<file path="src/rtl/usb_pkg.sv">
// Shared types and constants for the USB bulk-endpoint transaction controller.
package usb_pkg;

  // PID classes reported by the receiver at end of packet
  localparam logic [3:0] PID_IN    = 4'b0001;
  localparam logic [3:0] PID_OUT   = 4'b0010;
  localparam logic [3:0] PID_ACK   = 4'b0100;
  localparam logic [3:0] PID_NAK   = 4'b1000;
  localparam logic [3:0] PID_OTHER = 4'b0000;

  // Packet the transmitter is told to send
  typedef enum logic [2:0] {
    TX_NONE  = 3'b000,
    TX_DATA  = 3'b001,
    TX_ACK   = 3'b010,
    TX_NAK   = 3'b011,
    TX_STALL = 3'b100
  } tx_packet_t;

  // Transaction controller states
  typedef enum logic [2:0] {
    IDLE,
    OUT_WAIT,
    TURN,
    TX_BUSY,
    IN_WAIT
  } state_t;

  localparam int TIMEOUT_CYCLES_DEFAULT    = 160;
  localparam int TURNAROUND_CYCLES_DEFAULT = 2;
  localparam int TIMER_W_DEFAULT           = 8;

endpackage

</file>
<file path="src/rtl/usb_txn_ctrl_if.sv">
// Receiver/transmitter/host signal bundle seen by the transaction controller.
interface usb_txn_ctrl_if;
  logic [3:0] rx_packet;
  logic       rx_data_ready;
  logic       rx_transfer_active;
  logic       rx_error;
  logic [6:0] rx_buffer_occupancy;
  logic       tx_data_ready;
  logic       tx_transfer_active;
  logic       tx_error;
  logic       ep_halt;
  logic       tx_start;
  logic [2:0] tx_packet;
  logic       d_mode;
  logic       flush;
  logic       out_done;
  logic       in_done;
  logic       txn_error;

  // Controller side
  modport slave (
    input  rx_packet, rx_data_ready, rx_transfer_active, rx_error,
    input  rx_buffer_occupancy, tx_data_ready, tx_transfer_active,
    input  tx_error, ep_halt,
    output tx_start, tx_packet, d_mode, flush, out_done, in_done, txn_error
  );

  // Environment side (receiver, transmitter, host logic)
  modport master (
    output rx_packet, rx_data_ready, rx_transfer_active, rx_error,
    output rx_buffer_occupancy, tx_data_ready, tx_transfer_active,
    output tx_error, ep_halt,
    input  tx_start, tx_packet, d_mode, flush, out_done, in_done, txn_error
  );
endinterface

</file>
<file path="src/rtl/usb_eop_detect.sv">
// End-of-packet detector: flags the cycle in which the receiver's
// transfer-active indication falls.
module usb_eop_detect (
  input  logic clk,
  input  logic n_rst,
  input  logic active,
  output logic eop
);
  logic prev_active_reg;

  // Remember last cycle's transfer-active level
  always_ff @(posedge clk or negedge n_rst) begin
    if (!n_rst) prev_active_reg <= 1'b0;
    else        prev_active_reg <= active;
  end

  assign eop = prev_active_reg & ~active;
endmodule

</file>
<file path="src/rtl/usb_txn_ctrl.sv">
// Device-side transaction controller for one bulk endpoint: chooses the
// handshake/data response, sequences the transmitter and RX buffer flush,
// and reports completed or abandoned transactions.
module usb_txn_ctrl
  import usb_pkg::*;
#(
  parameter int TIMEOUT_CYCLES    = TIMEOUT_CYCLES_DEFAULT,
  parameter int TURNAROUND_CYCLES = TURNAROUND_CYCLES_DEFAULT,
  parameter int TIMER_W           = TIMER_W_DEFAULT
) (
  input logic           clk,
  input logic           n_rst,
  usb_txn_ctrl_if.slave bus
);
  localparam logic [TIMER_W-1:0] TIMEOUT_LAST = TIMER_W'(TIMEOUT_CYCLES - 1);
  localparam logic [TIMER_W-1:0] TURN_LAST    = TIMER_W'(TURNAROUND_CYCLES - 1);

  logic               eop;
  state_t             state_reg;
  tx_packet_t         pending_reg;
  tx_packet_t         tx_packet_reg;
  logic [TIMER_W-1:0] timer_reg;
  logic               accept_reg;
  logic               tx_active_prev_reg;
  logic               tx_start_reg;
  logic               d_mode_reg;
  logic               flush_reg;
  logic               out_done_reg;
  logic               in_done_reg;
  logic               txn_error_reg;
  logic               tx_fall;

  usb_eop_detect u_eop_detect (
    .clk    (clk),
    .n_rst  (n_rst),
    .active (bus.rx_transfer_active),
    .eop    (eop)
  );

  // Transmitter completion is its falling transfer-active edge
  assign tx_fall = tx_active_prev_reg & ~bus.tx_transfer_active;

  // Transaction FSM with shared timeout/turnaround timer; all outputs registered
  always_ff @(posedge clk or negedge n_rst) begin
    if (!n_rst) begin
      state_reg          <= IDLE;
      pending_reg        <= TX_NONE;
      tx_packet_reg      <= TX_NONE;
      timer_reg          <= '0;
      accept_reg         <= 1'b0;
      tx_active_prev_reg <= 1'b0;
      tx_start_reg       <= 1'b0;
      d_mode_reg         <= 1'b0;
      flush_reg          <= 1'b0;
      out_done_reg       <= 1'b0;
      in_done_reg        <= 1'b0;
      txn_error_reg      <= 1'b0;
    end else begin
      tx_start_reg       <= 1'b0;
      flush_reg          <= 1'b0;
      out_done_reg       <= 1'b0;
      in_done_reg        <= 1'b0;
      txn_error_reg      <= 1'b0;
      tx_active_prev_reg <= bus.tx_transfer_active;
      case (state_reg)
        IDLE: begin
          if (eop) begin
            if (bus.rx_error) begin
              txn_error_reg <= 1'b1;
            end else if (bus.rx_packet == PID_OUT) begin
              accept_reg <= (bus.rx_buffer_occupancy == 7'd0) && !bus.ep_halt;
              timer_reg  <= '0;
              state_reg  <= OUT_WAIT;
            end else if (bus.rx_packet == PID_IN) begin
              pending_reg <= bus.ep_halt ? TX_STALL :
                             (bus.tx_data_ready ? TX_DATA : TX_NAK);
              timer_reg   <= '0;
              state_reg   <= TURN;
            end
          end
        end
        OUT_WAIT: begin
          // A decisive eop takes priority over a coincident timeout
          if (eop && bus.rx_error) begin
            flush_reg     <= 1'b1;
            txn_error_reg <= 1'b1;
            state_reg     <= IDLE;
          end else if (eop && bus.rx_data_ready) begin
            if (bus.ep_halt) begin
              pending_reg <= TX_STALL;
              flush_reg   <= 1'b1;
            end else if (accept_reg) begin
              pending_reg <= TX_ACK;
            end else begin
              pending_reg <= TX_NAK;
              flush_reg   <= 1'b1;
            end
            timer_reg <= '0;
            state_reg <= TURN;
          end else if (timer_reg == TIMEOUT_LAST) begin
            flush_reg     <= 1'b1;
            txn_error_reg <= 1'b1;
            state_reg     <= IDLE;
          end else begin
            timer_reg <= timer_reg + 1'b1;
          end
        end
        TURN: begin
          if (timer_reg == TURN_LAST) begin
            tx_packet_reg <= pending_reg;
            tx_start_reg  <= 1'b1;
            d_mode_reg    <= 1'b1;
            state_reg     <= TX_BUSY;
          end else begin
            timer_reg <= timer_reg + 1'b1;
          end
        end
        TX_BUSY: begin
          if (bus.tx_error) begin
            d_mode_reg    <= 1'b0;
            tx_packet_reg <= TX_NONE;
            txn_error_reg <= 1'b1;
            state_reg     <= IDLE;
          end else if (tx_fall) begin
            d_mode_reg    <= 1'b0;
            tx_packet_reg <= TX_NONE;
            case (pending_reg)
              TX_ACK: begin
                out_done_reg <= 1'b1;
                state_reg    <= IDLE;
              end
              TX_DATA: begin
                timer_reg <= '0;
                state_reg <= IN_WAIT;
              end
              default: state_reg <= IDLE;
            endcase
          end
        end
        IN_WAIT: begin
          // Host data stays staged on any failure so it can be retried
          if (eop) begin
            if ((bus.rx_packet == PID_ACK) && !bus.rx_error) in_done_reg <= 1'b1;
            else                                             txn_error_reg <= 1'b1;
            state_reg <= IDLE;
          end else if (timer_reg == TIMEOUT_LAST) begin
            txn_error_reg <= 1'b1;
            state_reg     <= IDLE;
          end else begin
            timer_reg <= timer_reg + 1'b1;
          end
        end
        default: state_reg <= IDLE;
      endcase
    end
  end

  assign bus.tx_start  = tx_start_reg;
  assign bus.tx_packet = tx_packet_reg;
  assign bus.d_mode    = d_mode_reg;
  assign bus.flush     = flush_reg;
  assign bus.out_done  = out_done_reg;
  assign bus.in_done   = in_done_reg;
  assign bus.txn_error = txn_error_reg;
endmodule

</file>
<file path="src/flat_wrapper.sv">
// flat-port wrapper written by rule: the top's interface ports become plain ports
module usb_txn_ctrl_flat import usb_pkg::*;
#(
  parameter int TIMEOUT_CYCLES    = TIMEOUT_CYCLES_DEFAULT,
  parameter int TURNAROUND_CYCLES = TURNAROUND_CYCLES_DEFAULT,
  parameter int TIMER_W           = TIMER_W_DEFAULT
)
  (clk, n_rst, bus_rx_packet, bus_rx_data_ready, bus_rx_transfer_active, bus_rx_error, bus_rx_buffer_occupancy, bus_tx_data_ready, bus_tx_transfer_active, bus_tx_error, bus_ep_halt, bus_tx_start, bus_tx_packet, bus_d_mode, bus_flush, bus_out_done, bus_in_done, bus_txn_error);
  usb_txn_ctrl_if bus_i ();
  input logic clk;
  input logic n_rst;
  input wire logic [$bits(bus_i.rx_packet)-1:0] bus_rx_packet;
  input wire logic [$bits(bus_i.rx_data_ready)-1:0] bus_rx_data_ready;
  input wire logic [$bits(bus_i.rx_transfer_active)-1:0] bus_rx_transfer_active;
  input wire logic [$bits(bus_i.rx_error)-1:0] bus_rx_error;
  input wire logic [$bits(bus_i.rx_buffer_occupancy)-1:0] bus_rx_buffer_occupancy;
  input wire logic [$bits(bus_i.tx_data_ready)-1:0] bus_tx_data_ready;
  input wire logic [$bits(bus_i.tx_transfer_active)-1:0] bus_tx_transfer_active;
  input wire logic [$bits(bus_i.tx_error)-1:0] bus_tx_error;
  input wire logic [$bits(bus_i.ep_halt)-1:0] bus_ep_halt;
  output wire logic [$bits(bus_i.tx_start)-1:0] bus_tx_start;
  output wire logic [$bits(bus_i.tx_packet)-1:0] bus_tx_packet;
  output wire logic [$bits(bus_i.d_mode)-1:0] bus_d_mode;
  output wire logic [$bits(bus_i.flush)-1:0] bus_flush;
  output wire logic [$bits(bus_i.out_done)-1:0] bus_out_done;
  output wire logic [$bits(bus_i.in_done)-1:0] bus_in_done;
  output wire logic [$bits(bus_i.txn_error)-1:0] bus_txn_error;
  assign bus_i.rx_packet = bus_rx_packet;
  assign bus_i.rx_data_ready = bus_rx_data_ready;
  assign bus_i.rx_transfer_active = bus_rx_transfer_active;
  assign bus_i.rx_error = bus_rx_error;
  assign bus_i.rx_buffer_occupancy = bus_rx_buffer_occupancy;
  assign bus_i.tx_data_ready = bus_tx_data_ready;
  assign bus_i.tx_transfer_active = bus_tx_transfer_active;
  assign bus_i.tx_error = bus_tx_error;
  assign bus_i.ep_halt = bus_ep_halt;
  assign bus_tx_start = bus_i.tx_start;
  assign bus_tx_packet = bus_i.tx_packet;
  assign bus_d_mode = bus_i.d_mode;
  assign bus_flush = bus_i.flush;
  assign bus_out_done = bus_i.out_done;
  assign bus_in_done = bus_i.in_done;
  assign bus_txn_error = bus_i.txn_error;
  usb_txn_ctrl #(.TIMEOUT_CYCLES(TIMEOUT_CYCLES), .TURNAROUND_CYCLES(TURNAROUND_CYCLES), .TIMER_W(TIMER_W)) u_core (.clk(clk), .n_rst(n_rst), .bus(bus_i));
endmodule
</file>
<file path="config.mk">
export PLATFORM = asap7
export DESIGN_NAME = usb_txn_ctrl_flat
export DESIGN_NICKNAME = d
export VERILOG_FILES = /design/src/rtl/usb_pkg.sv /design/src/rtl/usb_txn_ctrl_if.sv /design/src/rtl/usb_eop_detect.sv /design/src/rtl/usb_txn_ctrl.sv /design/src/flat_wrapper.sv
export SDC_FILE = /design/constraint.sdc
export NUM_CORES = 1
export LEC_CHECK = 0
export ABC_AREA = 1
export BUFFER_PORTS_ARGS = -buffer_cell BUFx4_ASAP7_75t_R
export CORE_ASPECT_RATIO = 1.4
export CORE_MARGIN = 1.2
export CORE_UTILIZATION = 53
export CORNER = TC
export DETAILED_ROUTE_END_ITERATION = 8
export HOLD_SLACK_MARGIN = 2.0
export PLACE_DENSITY = 0.78
export SYNTH_ARGS = -nofsm -noshare
export SYNTH_HDL_FRONTEND = slang
export SYNTH_SLANG_ARGS = --single-unit
</file>
<file path="constraint.sdc">
# times in ps, capacitances in fF
create_clock -name clk -period 283 [get_ports clk]
set_clock_uncertainty 10 [all_clocks]
set_input_delay 14.15 -clock clk [delete_from_list [all_inputs] [get_ports clk]]
set_output_delay 14.15 -clock clk [all_outputs]
set_load 1 [all_outputs]
</file>
* After elaboration in Yosys (flattened, before gate mapping)
Cells that the tools add are included.
Word-level totals: logic and storage cells 128, output and inout port bits 9, register bits after elaboration 26, input bits 20
Cells by class: reduce and logical (&&, ||, !) cells 16, eq/ne operators 25, bitwise logic cells 5, mux-type cells 68, $add $sub $neg 1
Operators by type and width (number):
- $mux 8 | 12
- $mux 3 | 23
- $pmux 8 s5 | 1
- $mux 1 | 26
- $pmux 3 s5 | 1
- $ne 2x1->1 const B | 6
- $ne 2x2->1 const B | 6
- $pmux 3 s2 | 2
- $reduce_and 10->1 | 1
- $eq 3x2->1 const B | 3
- $add 8x1->8 const B | 1
- $eq 8x1->1 const B | 1
- $eq 8x8->1 const B | 1
- $logic_not 7->1 | 1
- $reduce_and 7->1 | 1
- $eq 3x1->1 const B | 2
- $reduce_and 5->1 | 1
- $reduce_bool 5->1 | 1
- $eq 4x1->1 const B | 1
- $eq 4x2->1 const B | 1
- $eq 4x3->1 const B | 1
- $logic_and 1x1->1 | 4
- $pmux 1 s4 | 1
- $reduce_and 4->1 | 1
- 11 further kinds | 16

* Depth between registers and ports, before layout
Gate-level depths: netlist of the first run.
word-level depth 7, gate-level depth with buffers 8, depth with buffers taken out 8

* By module
A second synthesis of the first run with hierarchy kept.
Unflattened totals: cells, all modules 229, area total of the unflattened synthesis 30.283 µm²
By module, submodules not included:
- usb_txn_ctrl | area each 29.714 µm², instances 1, seq. area each 9.477 µm², cells each 226
- usb_eop_detect | area each 0.569 µm², instances 1, seq. area each 0.379 µm², cells each 3

* Worst setup path after synthesis of the first run
No wires, ideal clock.
kind register -> register, start reg u_core.state_reg[0], end reg u_core.timer_reg[0], setup time 28.4 ps, setup slack -7.0 ps, arrival time 251.5 ps, cell stages (with the launch flop) 7, required time 244.6 ps, period minus slack after synthesis 290.0 ps, buffers on the path 0, path through DFFASRHQNx1 -> INVx2 -> AND3x1 -> AOI21x1 -> NAND3x1 -> OAI21x1 -> OAI21x1
Between the ends: cells in the longest elaborated chain, start to end 3, elaborated cells on any way between the ends 17, classes of those cells eq/ne: 13; mux: 1; reduce/logical: 3
RTL lines:
- start: declaration | line usb_txn_ctrl.sv:19 | state_t state_reg;
- start signal: assignment | line usb_txn_ctrl.sv:46 | state_reg <= IDLE;
- start signal: assignment | line usb_txn_ctrl.sv:73 | state_reg <= OUT_WAIT;
- start signal: assignment | line usb_txn_ctrl.sv:78 | state_reg <= TURN;
- $eq 3x1->1 (tied with other cells) | line usb_txn_ctrl.sv:65 | case (state_reg)
- $reduce_bool 5->1 (no source line) (tied with other cells)
- $reduce_and 10->1 (no source line)
- end signal: assignment | line usb_txn_ctrl.sv:105 | timer_reg <= timer_reg + 1'b1;
- end signal: assignment | line usb_txn_ctrl.sv:115 | timer_reg <= timer_reg + 1'b1;
- end signal: assignment | line usb_txn_ctrl.sv:150 | timer_reg <= timer_reg + 1'b1;
- end: declaration | line usb_txn_ctrl.sv:22 | logic [TIMER_W-1:0] timer_reg;
Parallel ways exist; a longest one is shown, timed or not. A chain may end at the register's enable or synchronous reset.

* Worst setup path after layout of the first run
start reg u_core.timer_reg[0], end reg u_core.txn_error_reg, in the netlist u_core.bus.txn_error
Between the ends: cells in the longest elaborated chain, start to end 5, elaborated cells on any way between the ends 6, classes of those cells eq/ne: 1; mux: 5
RTL lines:
- $eq 8x8->1 (*) | line usb_txn_ctrl.sv:100, usb_txn_ctrl.sv:146
- $mux 1 (*) | line usb_txn_ctrl.sv:100, usb_txn_ctrl.sv:146
- $mux 1 | line usb_txn_ctrl.sv:88 | end else if (eop && bus.rx_data_ready) begin
- $mux 1 | line usb_txn_ctrl.sv:84 | if (eop && bus.rx_error) begin
- $pmux 1 s4 (*) | line usb_txn_ctrl.sv:65
- end signal: assignment | line usb_txn_ctrl.sv:86 | txn_error_reg <= 1'b1;
- end signal: assignment | line usb_txn_ctrl.sv:102 | txn_error_reg <= 1'b1;
- end signal: assignment | line usb_txn_ctrl.sv:147 | txn_error_reg <= 1'b1;
- end: declaration | line usb_txn_ctrl.sv:30 | logic txn_error_reg;
Every way passes the cells marked *; elsewhere a longest branch is shown, timed or not.

==> results of run 1 <==
logic make-up after synthesis:
| kind of cell | synth area share |
|---|---|
| DFF | 0.337 |
| buffers and inverters | 0.0704 |
| other | 0.00150 |
| xor gates and xnor gates | 0.0274 |
| AOI/OAI and AO/OA | 0.244 |
| and+or+nand+nor | 0.320 |
power by group:
part	internal (W)	total [W]	switching, W
Clock	0.0000112	0.0000421	0.0000309
Sequential	0.000107	0.000127	0.0000197
Combinational	0.000112	0.000278	0.000166
Total	0.000229	0.000447	0.000217
routing by layer:
layer / routed length [um] / global-route usage / up-vias
M4: 23 / 0.0104 / 25
M3: 312 / 0.172 / 75
M1: - / - / 850
M5: 33 / 0.0323 / 0
M2: 171 / 0.134 / 1128
M7: 0 / 0 / -
M6: 0 / 0 / 0
per-stage QoR:
stage          cell area, sq um  utilization  setup slack [ps]  hold slack (ps)
6_report                   38.0        0.731              10.5             6.19
5_1_grt                    38.0        0.731             0.166             2.84
4_1_cts                    37.5        0.721              3.35             3.14
3_5_place_dp               35.7        0.687              11.3             18.1
3_3_place_gp               35.7        0.687              12.9             18.0
2_1_floorplan              30.5            -            0.0124            -17.0
final timing paths:
check	start	endpoint	slack, ps	cells after the start
max	u_core.timer_reg[0]	u_core.bus.txn_error	10	7
min reg2reg	u_core.bus.tx_packet[2]	u_core.bus.tx_packet[2]	43	1
min	bus_tx_error	u_core.state_reg[2]	6	4
min in group asynchronous	n_rst	u_core.bus.d_mode	16	4
max reg2reg	u_core.timer_reg[0]	u_core.bus.txn_error	10	7
max in group asynchronous	n_rst	u_core.timer_reg[5]	215	4
critical path, cell delays in order, from the launching register on:
cell	delay [ps]
DFFASRHQNx1	79
BUFx3	28
NOR2x1	18
NAND2x2	17
OR3x2	46
NOR2x1	19
AOI211x1	18
NAND2x1	18
cells in the final DEF (no fill, tap or decap), drive strengths merged:
| master | n |
|---|---|
| NOR3 | 3 |
| XOR2 | 5 |
| AOI211 | 4 |
| OR4 | 2 |
| AOI21 | 11 |
| AND2 | 7 |
| OAI21 | 33 |
| DFFASRHQN | 26 |
| AND5 | 1 |
| TIEHI | 26 |
| OAI22 | 3 |
| NAND2 | 22 |
| AO21 | 6 |
| OA21 | 2 |
| AND3 | 2 |
| OR3 | 4 |
| AND4 | 2 |
| NOR2 | 32 |
| AO32 | 1 |
| BUF | 66 |
| NAND3 | 9 |
| INV | 36 |
cell type report:
cell class	instances	area share
Tie cell	26	0.0299
Sequential cell	26	0.260
Tap cell	62	0.0476
Timing Repair Buffer	63	0.152
Clock buffer	3	0.00576
Multi-Input combinational cell	149	0.461
Inverter	36	0.0434
timing repair:
| action | 4_1_cts | 5_1_grt |
|---|---|---|
| hold endpoints to repair | 37 | 0 |
| gates resized for setup | 0 | 2 |
| setup buffers | 0 | 5 |
| hold buffers | 21 | 0 |
| setup endpoints to repair | 0 | 8 |
==> results.ini, run 1 <==
[critical_path]
start_kind=flip-flop
critical_path_class=reg -> reg
cp-end-kind=flip-flop
crit_arrival_ps=295
cp_max_fo=4
crit_required_ps=305

[timing]
fin_crit_sh=0.963
fmax_mhz=3670
final.setup.tns_ps=0
rsz0062_at_grt=false
hold_violations=0
drv_slew=0
worstMarginPinSlew_ps=116
slew_headroom=0.637
period_needed_ps=273
setup_viol=0

[placement]
dpl.cell_count=336
portBuffers=28
place_congestion=0.505
dp_hpwl_um=450

[cts]
clock_latency_ps=50
cts_tree=done
htreeDepth=1
numCtsBuffers=3
path_clk_slew_ps=42
numClockSinks=26
cts-root-buf=BUFx2
clock_path_buffers=2

[logic_synthesis]
synth_cell_type_count=29
ys_ff_latch=26
synth_common_cells=INVx1 (33), OAI21x1 (33), NOR2x1 (27)
synthArstFlopShare=1.00
yosysWarningCount=1
synth_area_leaders=DFFASRHQNx1 (34%), OAI21x1 (13%), NOR2x1 (8.1%)
netlist_area_sq_um=29.2
synth.top_cell.area_share=0.337
yosys_most_used_dff=DFFASRHQNx1
synth_top_area_cell=DFFASRHQNx1
synth_seq_area_share=0.337
post_synth.cell_area_avg_sq_um=0.137
synthCells=214

[run_status]
status=complete, no violations

[detailed_routing]
drtIter0Drc=10
vias_per_cell=5.69
via_count=2078
wirelength_um=540
drc=0
antenna_left=0
routedWlPerCell_um=1.48
dr.pass1.iters=2

[layout]
area_delta_synth_final_pct=30.0
multiInputGateArea_sq_um=17.5
largest_reg_flops=8
regArea_sq_um=9.86
drive_gt1_frac=0.330
nets=325
fillers=278
diodes=0
fin_cells=365

[power_and_ir_drop]
power.density_nw_per_um2=11800
ir_drop_uv=2980
leakagePower_nw=29.5
p_total_w=0.000447

[floorplan]
die_x_um=8.68
num_rows=31
die-area_sq_um=97.0
pin_count=29
core_area_sq_um=52.0
die_h_um=11.2
start_util=0.562

[run]
drv_cap=0

[worst_hold_path]
hold_class=in -> reg

[global_route]
grt_max_degree=27
grt_overflow=0
first_global_vias=2137
grt_usage=0.0725
grt_pass1_wl_um=922

No activity file was read; power rests on OpenSTA's default activity.
==> run 2, diff against run 1 <==
- SETUP_SLACK_MARGIN: unset -> 20.0
==> run 2 against run 1 <==
Compared with the run above:
- non-clock buffer count up 17
- largest cell class unchanged
- sequential share of layout area decreased by 1.5 points
- critical path type unchanged
- via count rose by 6.4%
- largest power group unchanged
==> results.ini, run 2 (same netlist as run 1, synthesis figures left out) <==
[critical_path]
critical_path_class=reg -> reg
crit_arrival_ps=287
rr_startpoint=u_core.timer_reg[1]
reg2reg_slack_ps=19
start_kind=flip-flop
cp-end-kind=flip-flop
worstRegToRegCells=8
reg2reg_to=u_core.timer_reg[4]
cp_max_fo=3
crit_required_ps=306

[timing]
slew_headroom=0.636
fmax_mhz=3780
rsz0062_at_grt=true
drv_slew=0
period_needed_ps=264
final.setup.tns_ps=0
fin_crit_sh=0.934
worstMarginPinSlew_ps=117
setup_viol=0
hold_violations=0
holdWs_ps=5.88

[floorplan]
core_area_sq_um=52.0
num_rows=31
die-area_sq_um=97.0
start_util=0.562
die_x_um=8.68
die_h_um=11.2
pin_count=29

[cts]
numClockSinks=26
cts_tree=done
path_clk_slew_ps=47
numCtsBuffers=3
clock_path_buffers=2
htreeDepth=1
clock_latency_ps=52
cts-root-buf=BUFx2

[layout]
final_cell_mix=OAI21x1 (33), INVx1 (31), BUFx4 (28)
diodes=0
largest_reg_flops=8
final_common_cell=OAI21x1
nets=342
final_util=0.777
area_delta_synth_final_pct=38.2
drive_gt1_frac=0.405

[detailed_routing]
vias_per_cell=5.77
routed.top_layer=M5
drtIter0Drc=22
routed-wl-m4_um=26
routedWlPerCell_um=1.53
dr.pass1.iters=3
via_count=2210
antenna_left=0
wirelength_um=586
drc=0
wl_m3_um=348
wl_m2_um=189

[global_route]
grt_overflow=0
first_global_vias=2159
grt_max_degree=27
grt_usage=0.0767
grt_pass1_wl_um=963

[worst_hold_path]
whs_path_depth=4
min_from=bus_rx_transfer_active
hold_class=in -> reg
min_to=u_core.u_eop_detect.prev_active_reg

[placement]
dp_hpwl_um=465
portBuffers=28
place_congestion=0.516

[power_and_ir_drop]
ir_drop_uv=3020
leakagePower_nw=33.4
power.density_nw_per_um2=11900

[run_status]
status=complete, no violations

[run]
drv_cap=0

## run 2: cell count changes in the layout (fill, tap and decap cells not counted), sizes merged
cell	previous run	this run
INV	36	37
BUF	66	83
## run 2: layout make-up
cell class | count | area, sq um
fillers | 232 | 11.6
multi-input cells | 149 | 18.3
clock buffers | 3 | 0.219
tie cells | 26 | 1.14
flip-flops and latches | 26 | 9.86
inverters | 36 | 1.72
well taps | 62 | 1.81
clock inverters | 1 | 0.0729
repair buffers | 80 | 7.32
## run 2: worst max-delay path by stage
| stage | start | depth (start not counted) | slack, ps | to |
|---|---|---|---|---|
| floorplan | u_core.state_reg[0] | 5 | 2 | u_core.timer_reg[0] |
| global placement | u_core.timer_reg[1] | 7 | 9 | u_core.timer_reg[6] |
| detailed placement | u_core.timer_reg[0] | 8 | 8 | u_core.timer_reg[2] |
| CTS | u_core.state_reg[0] | 7 | 18 | u_core.timer_reg[2] |
| global route | u_core.state_reg[2] | 7 | 10 | u_core.timer_reg[6] |
| finish | u_core.timer_reg[1] | 8 | 19 | u_core.timer_reg[4] |
## run 2: critical path, stage by stage (launching register included)
cell and delay (ps):
DFFASRHQNx1 79, BUFx3 29, NOR2x2 11, NAND2x1 14, BUFx3 22, BUFx3 19, XOR2x2 33, OAI21x1 11
OAI21x1 15
## run 2: layer usage
layer | global-route usage | up-vias
M6 | 0 | 0
M3 | 0.187 | 79
M1 | - | 882
M4 | 0.0117 | 23
M5 | 0.0262 | 0
M7 | 0 | -
M2 | 0.143 | 1226
## run 2: metrics by stage
stage / power [W] / instance area (sq um) / worst slack [ps] / instances
2_1_floorplan: 0.000337 / 30.6 / 2.03 / 239
3_3_place_gp: 0.000387 / 35.9 / 9.04 / 337
3_5_place_dp: 0.000389 / 35.9 / 8.04 / 337
4_1_cts: 0.000466 / 39.0 / 18.0 / 371
5_1_grt: 0.000500 / 40.4 / 9.92 / 383
6_report: 0.000482 / 40.4 / 18.7 / 383
## run 2: power breakdown
group          leakage [nW]  total [W]  switching, W  internal, W
registers              3.93   0.000125     0.0000178     0.000107
logic                  29.2   0.000311      0.000183     0.000128
clock network         0.281  0.0000468     0.0000342    0.0000126
## run 2: repair_timing
item                       CTS  global route
setup buffers                9            11
gates resized for setup     12             4
hold endpoints to repair    37             1
hold buffers                21             1
setup endpoints to repair    9            15
pin swaps                   17            20
==> run 3, diff against run 2 <==
- GPL_TIMING_DRIVEN: unset -> 0
- PLACE_DENSITY: 0.78 -> 0.8
- SYNTH_HIERARCHICAL: unset -> 1
- SYNTH_MINIMUM_KEEP_SIZE: unset -> 0
==> run 3 against run 2 <==
Compared with the run above:
- combinational power is 34% higher
- first-iteration DRC count is 14% higher
- hold slack worse by 0.21 ps
- maximum frequency is 1.1% lower
- largest power group unchanged
- register-to-register slack worse by 3 ps
==> results.ini, run 3 <==
[timing]
period_needed_ps=267
slew_headroom=0.647
rsz0062_at_grt=true
drv_slew=0
worstMarginPinSlew_ps=113
fin_crit_sh=0.945
final.setup.tns_ps=0
fmax_mhz=3740
setup_viol=0
hold_violations=0
setup_slack_ps=15.7

[placement]
dpl.cell_count=345
dp_hpwl_um=414
place_ws_ps=-12.6
place_congestion=0.486
portBuffers=28

[cts]
htreeDepth=1
cts-root-buf=BUFx2
clock_latency_ps=52
numClockSinks=26
numCtsBuffers=3
path_clk_slew_ps=47
clock_path_buffers=2
cts_tree=done

[worst_hold_path]
hold_class=in -> reg

[critical_path]
critPathCapture=u_core/timer_reg[5]
crit_arrival_ps=290
cp-end-kind=flip-flop
crit_required_ps=306
rr_startpoint=u_core/state_reg[2]
cp_top_family=simple AND/OR/NAND/NOR gates
worstRegToRegCells=8
reg2reg_to=u_core/timer_reg[5]
start_kind=flip-flop
crit_cells=8
critical_path_class=reg -> reg
reg2reg_slack_ps=16
cp_slowest_cell=DFFASRHQNx1
max_stage_delay_ps=69
worstPathCellList=BUFx12 > NAND3x2 > NOR2x2 > NOR2x1 > NAND2x1 > NOR2x1 > NAND2x2 > OAI21x1
crit_top_cell=NOR2x1
startpoint=u_core/state_reg[2]
cp.buffers_inverters=1
cp_max_fo=8

[layout]
fillers=288
multiInputGateArea_sq_um=18.6
final_cell_mix=INVx1 (33), OAI21x1 (33), BUFx2 (31)
largest_reg_flops=8
area_delta_synth_final_pct=35.0
regArea_sq_um=9.86
drive_gt1_frac=0.432
diodes=0
fin_cells=393
nets=350

[detailed_routing]
dr.pass1.iters=2
via_count=2168
antenna_left=0
wirelength_um=535
drtIter0Drc=25
routedWlPerCell_um=1.36
drc=0
vias_per_cell=5.52

[power_and_ir_drop]
swShare=0.513
power_switching_w=0.000306
p_seq_frac=0.223
ir_drop_uv=4200
power.density_nw_per_um2=14600
leakagePower_nw=33.0
power_frac_comb=0.698
p_clk_frac=0.079
intPower_w=0.000291

[logic_synthesis]
yosysMostFrequentCell=INVx1
synth_area_leaders=DFFASRHQNx1 (33%), OAI21x1 (13%), NAND2x1 (7.8%)
synth_cell_type_count=33
yosysWarningCount=34
synth.top_cell.area_share=0.325
synth_top_area_cell=DFFASRHQNx1
synthArstFlopShare=1.00
synth_common_cells=INVx1 (40), OAI21x1 (33), NAND2x1 (27)
synth_seq_area_share=0.325
netlist_area_sq_um=30.3
ys_ff_latch=26
post_synth.cell_area_avg_sq_um=0.132
yosys_most_used_dff=DFFASRHQNx1
synthCells=229

[floorplan]
start_util=0.555
die_h_um=11.3
core_area_sq_um=54.6
die-area_sq_um=99.7
num_rows=32
pin_count=29
die_x_um=8.79

[global_route]
grt_pass1_wl_um=942
grt_usage=0.0728
first_global_vias=2173
grt_overflow=0
grt_max_degree=27

[run_status]
status=complete, no violations

[run]
drv_cap=0

[run 3: cell count changes after synthesis, moves of 4 or more]
cell / previous run / this run
NAND2x1: 17 / 27
INVx3: 0 / 4
AO21x1: 6 / 1
NOR2x1: 27 / 19
INVx1: 33 / 40
NOR2x2: 5 / 11
[run 3: routing by layer]
layer | wire (um) | up-vias | track usage
M1 | - | 893 | -
M2 | 189 | 1184 | 0.147
M3 | 296 | 77 | 0.163
M4 | 37 | 14 | 0.0222
M5 | 12 | 0 | 0.0187
M6 | 0 | 0 | 0
M7 | 0 | - | 0
[run 3: timing repair]
item | 4_1_cts | 5_1_grt
endpoints found under the setup margin | 19 | 15
pin swaps | 8 | 9
hold buffers | 27 | 1
setup buffers | 12 | 4
hold endpoints to repair | 35 | 1
gates resized for setup | 8 | 1
cloned | 0 | 0
[run 3: worst min-delay path by stage]
stage                                       from                             endpoint  slack, ps  cells past startpoint
final                     bus_rx_transfer_active  u_core/u_eop_detect/prev_active_reg          6                      4
after global routing      bus_rx_transfer_active  u_core/u_eop_detect/prev_active_reg          2                      4
after CTS                 bus_tx_transfer_active            u_core/tx_active_prev_reg          2                      4
after detailed placement  bus_tx_transfer_active            u_core/tx_active_prev_reg         18                      1
after global placement    bus_tx_transfer_active            u_core/tx_active_prev_reg         18                      1
after floorplan                            n_rst                    u_core/accept_reg        -17                      0
[run 3: power by group through the flow]
stage / combinational [W] / clock, W / sequential (W)
floorplan: 0.000317 / 0 / 0.000139
detailed placement: 0.000365 / 0 / 0.000143
CTS: 0.000408 / 0.0000471 / 0.000133
global placement: 0.000362 / 0 / 0.000142
global route: 0.000437 / 0.0000507 / 0.000135
finish: 0.000417 / 0.0000471 / 0.000133
[run 3: logic make-up after synthesis]
logic type      count (synthesis)  synth area share
xor+xnor                        4            0.0212
compound gates                 52             0.203
flops                          26             0.325
simple gates                   96             0.360
other cells                     2           0.00289
buf+inv                        49            0.0876
[run 3: final cells by class]
cell class | count | share of cell area
Multi-Input combinational cell | 152 | 0.455
Sequential cell | 26 | 0.241
Timing Repair Buffer | 72 | 0.157
Inverter | 47 | 0.0574
Tap cell | 64 | 0.0457
Tie cell | 26 | 0.0278
Buffer | 2 | 0.00928
Clock buffer | 3 | 0.00535
Clock inverter | 1 | 0.00178
[run 3: tightest hold or removal path: cells and delay by family]
kind	cells	cell delay [ps]
buffers and inverters	4	76
[run 3: stage by stage]
stage          hold WS [ps]   util  cell area, sq um  power [W]
6_report               5.67  0.749              40.9   0.000597
3_5_place_dp           17.6  0.673              36.7   0.000508
5_1_grt                2.18  0.749              40.9   0.000622
3_3_place_gp           17.6  0.673              36.7   0.000504
2_1_floorplan         -17.0      -              32.0   0.000456
4_1_cts                2.25  0.741              40.4   0.000588
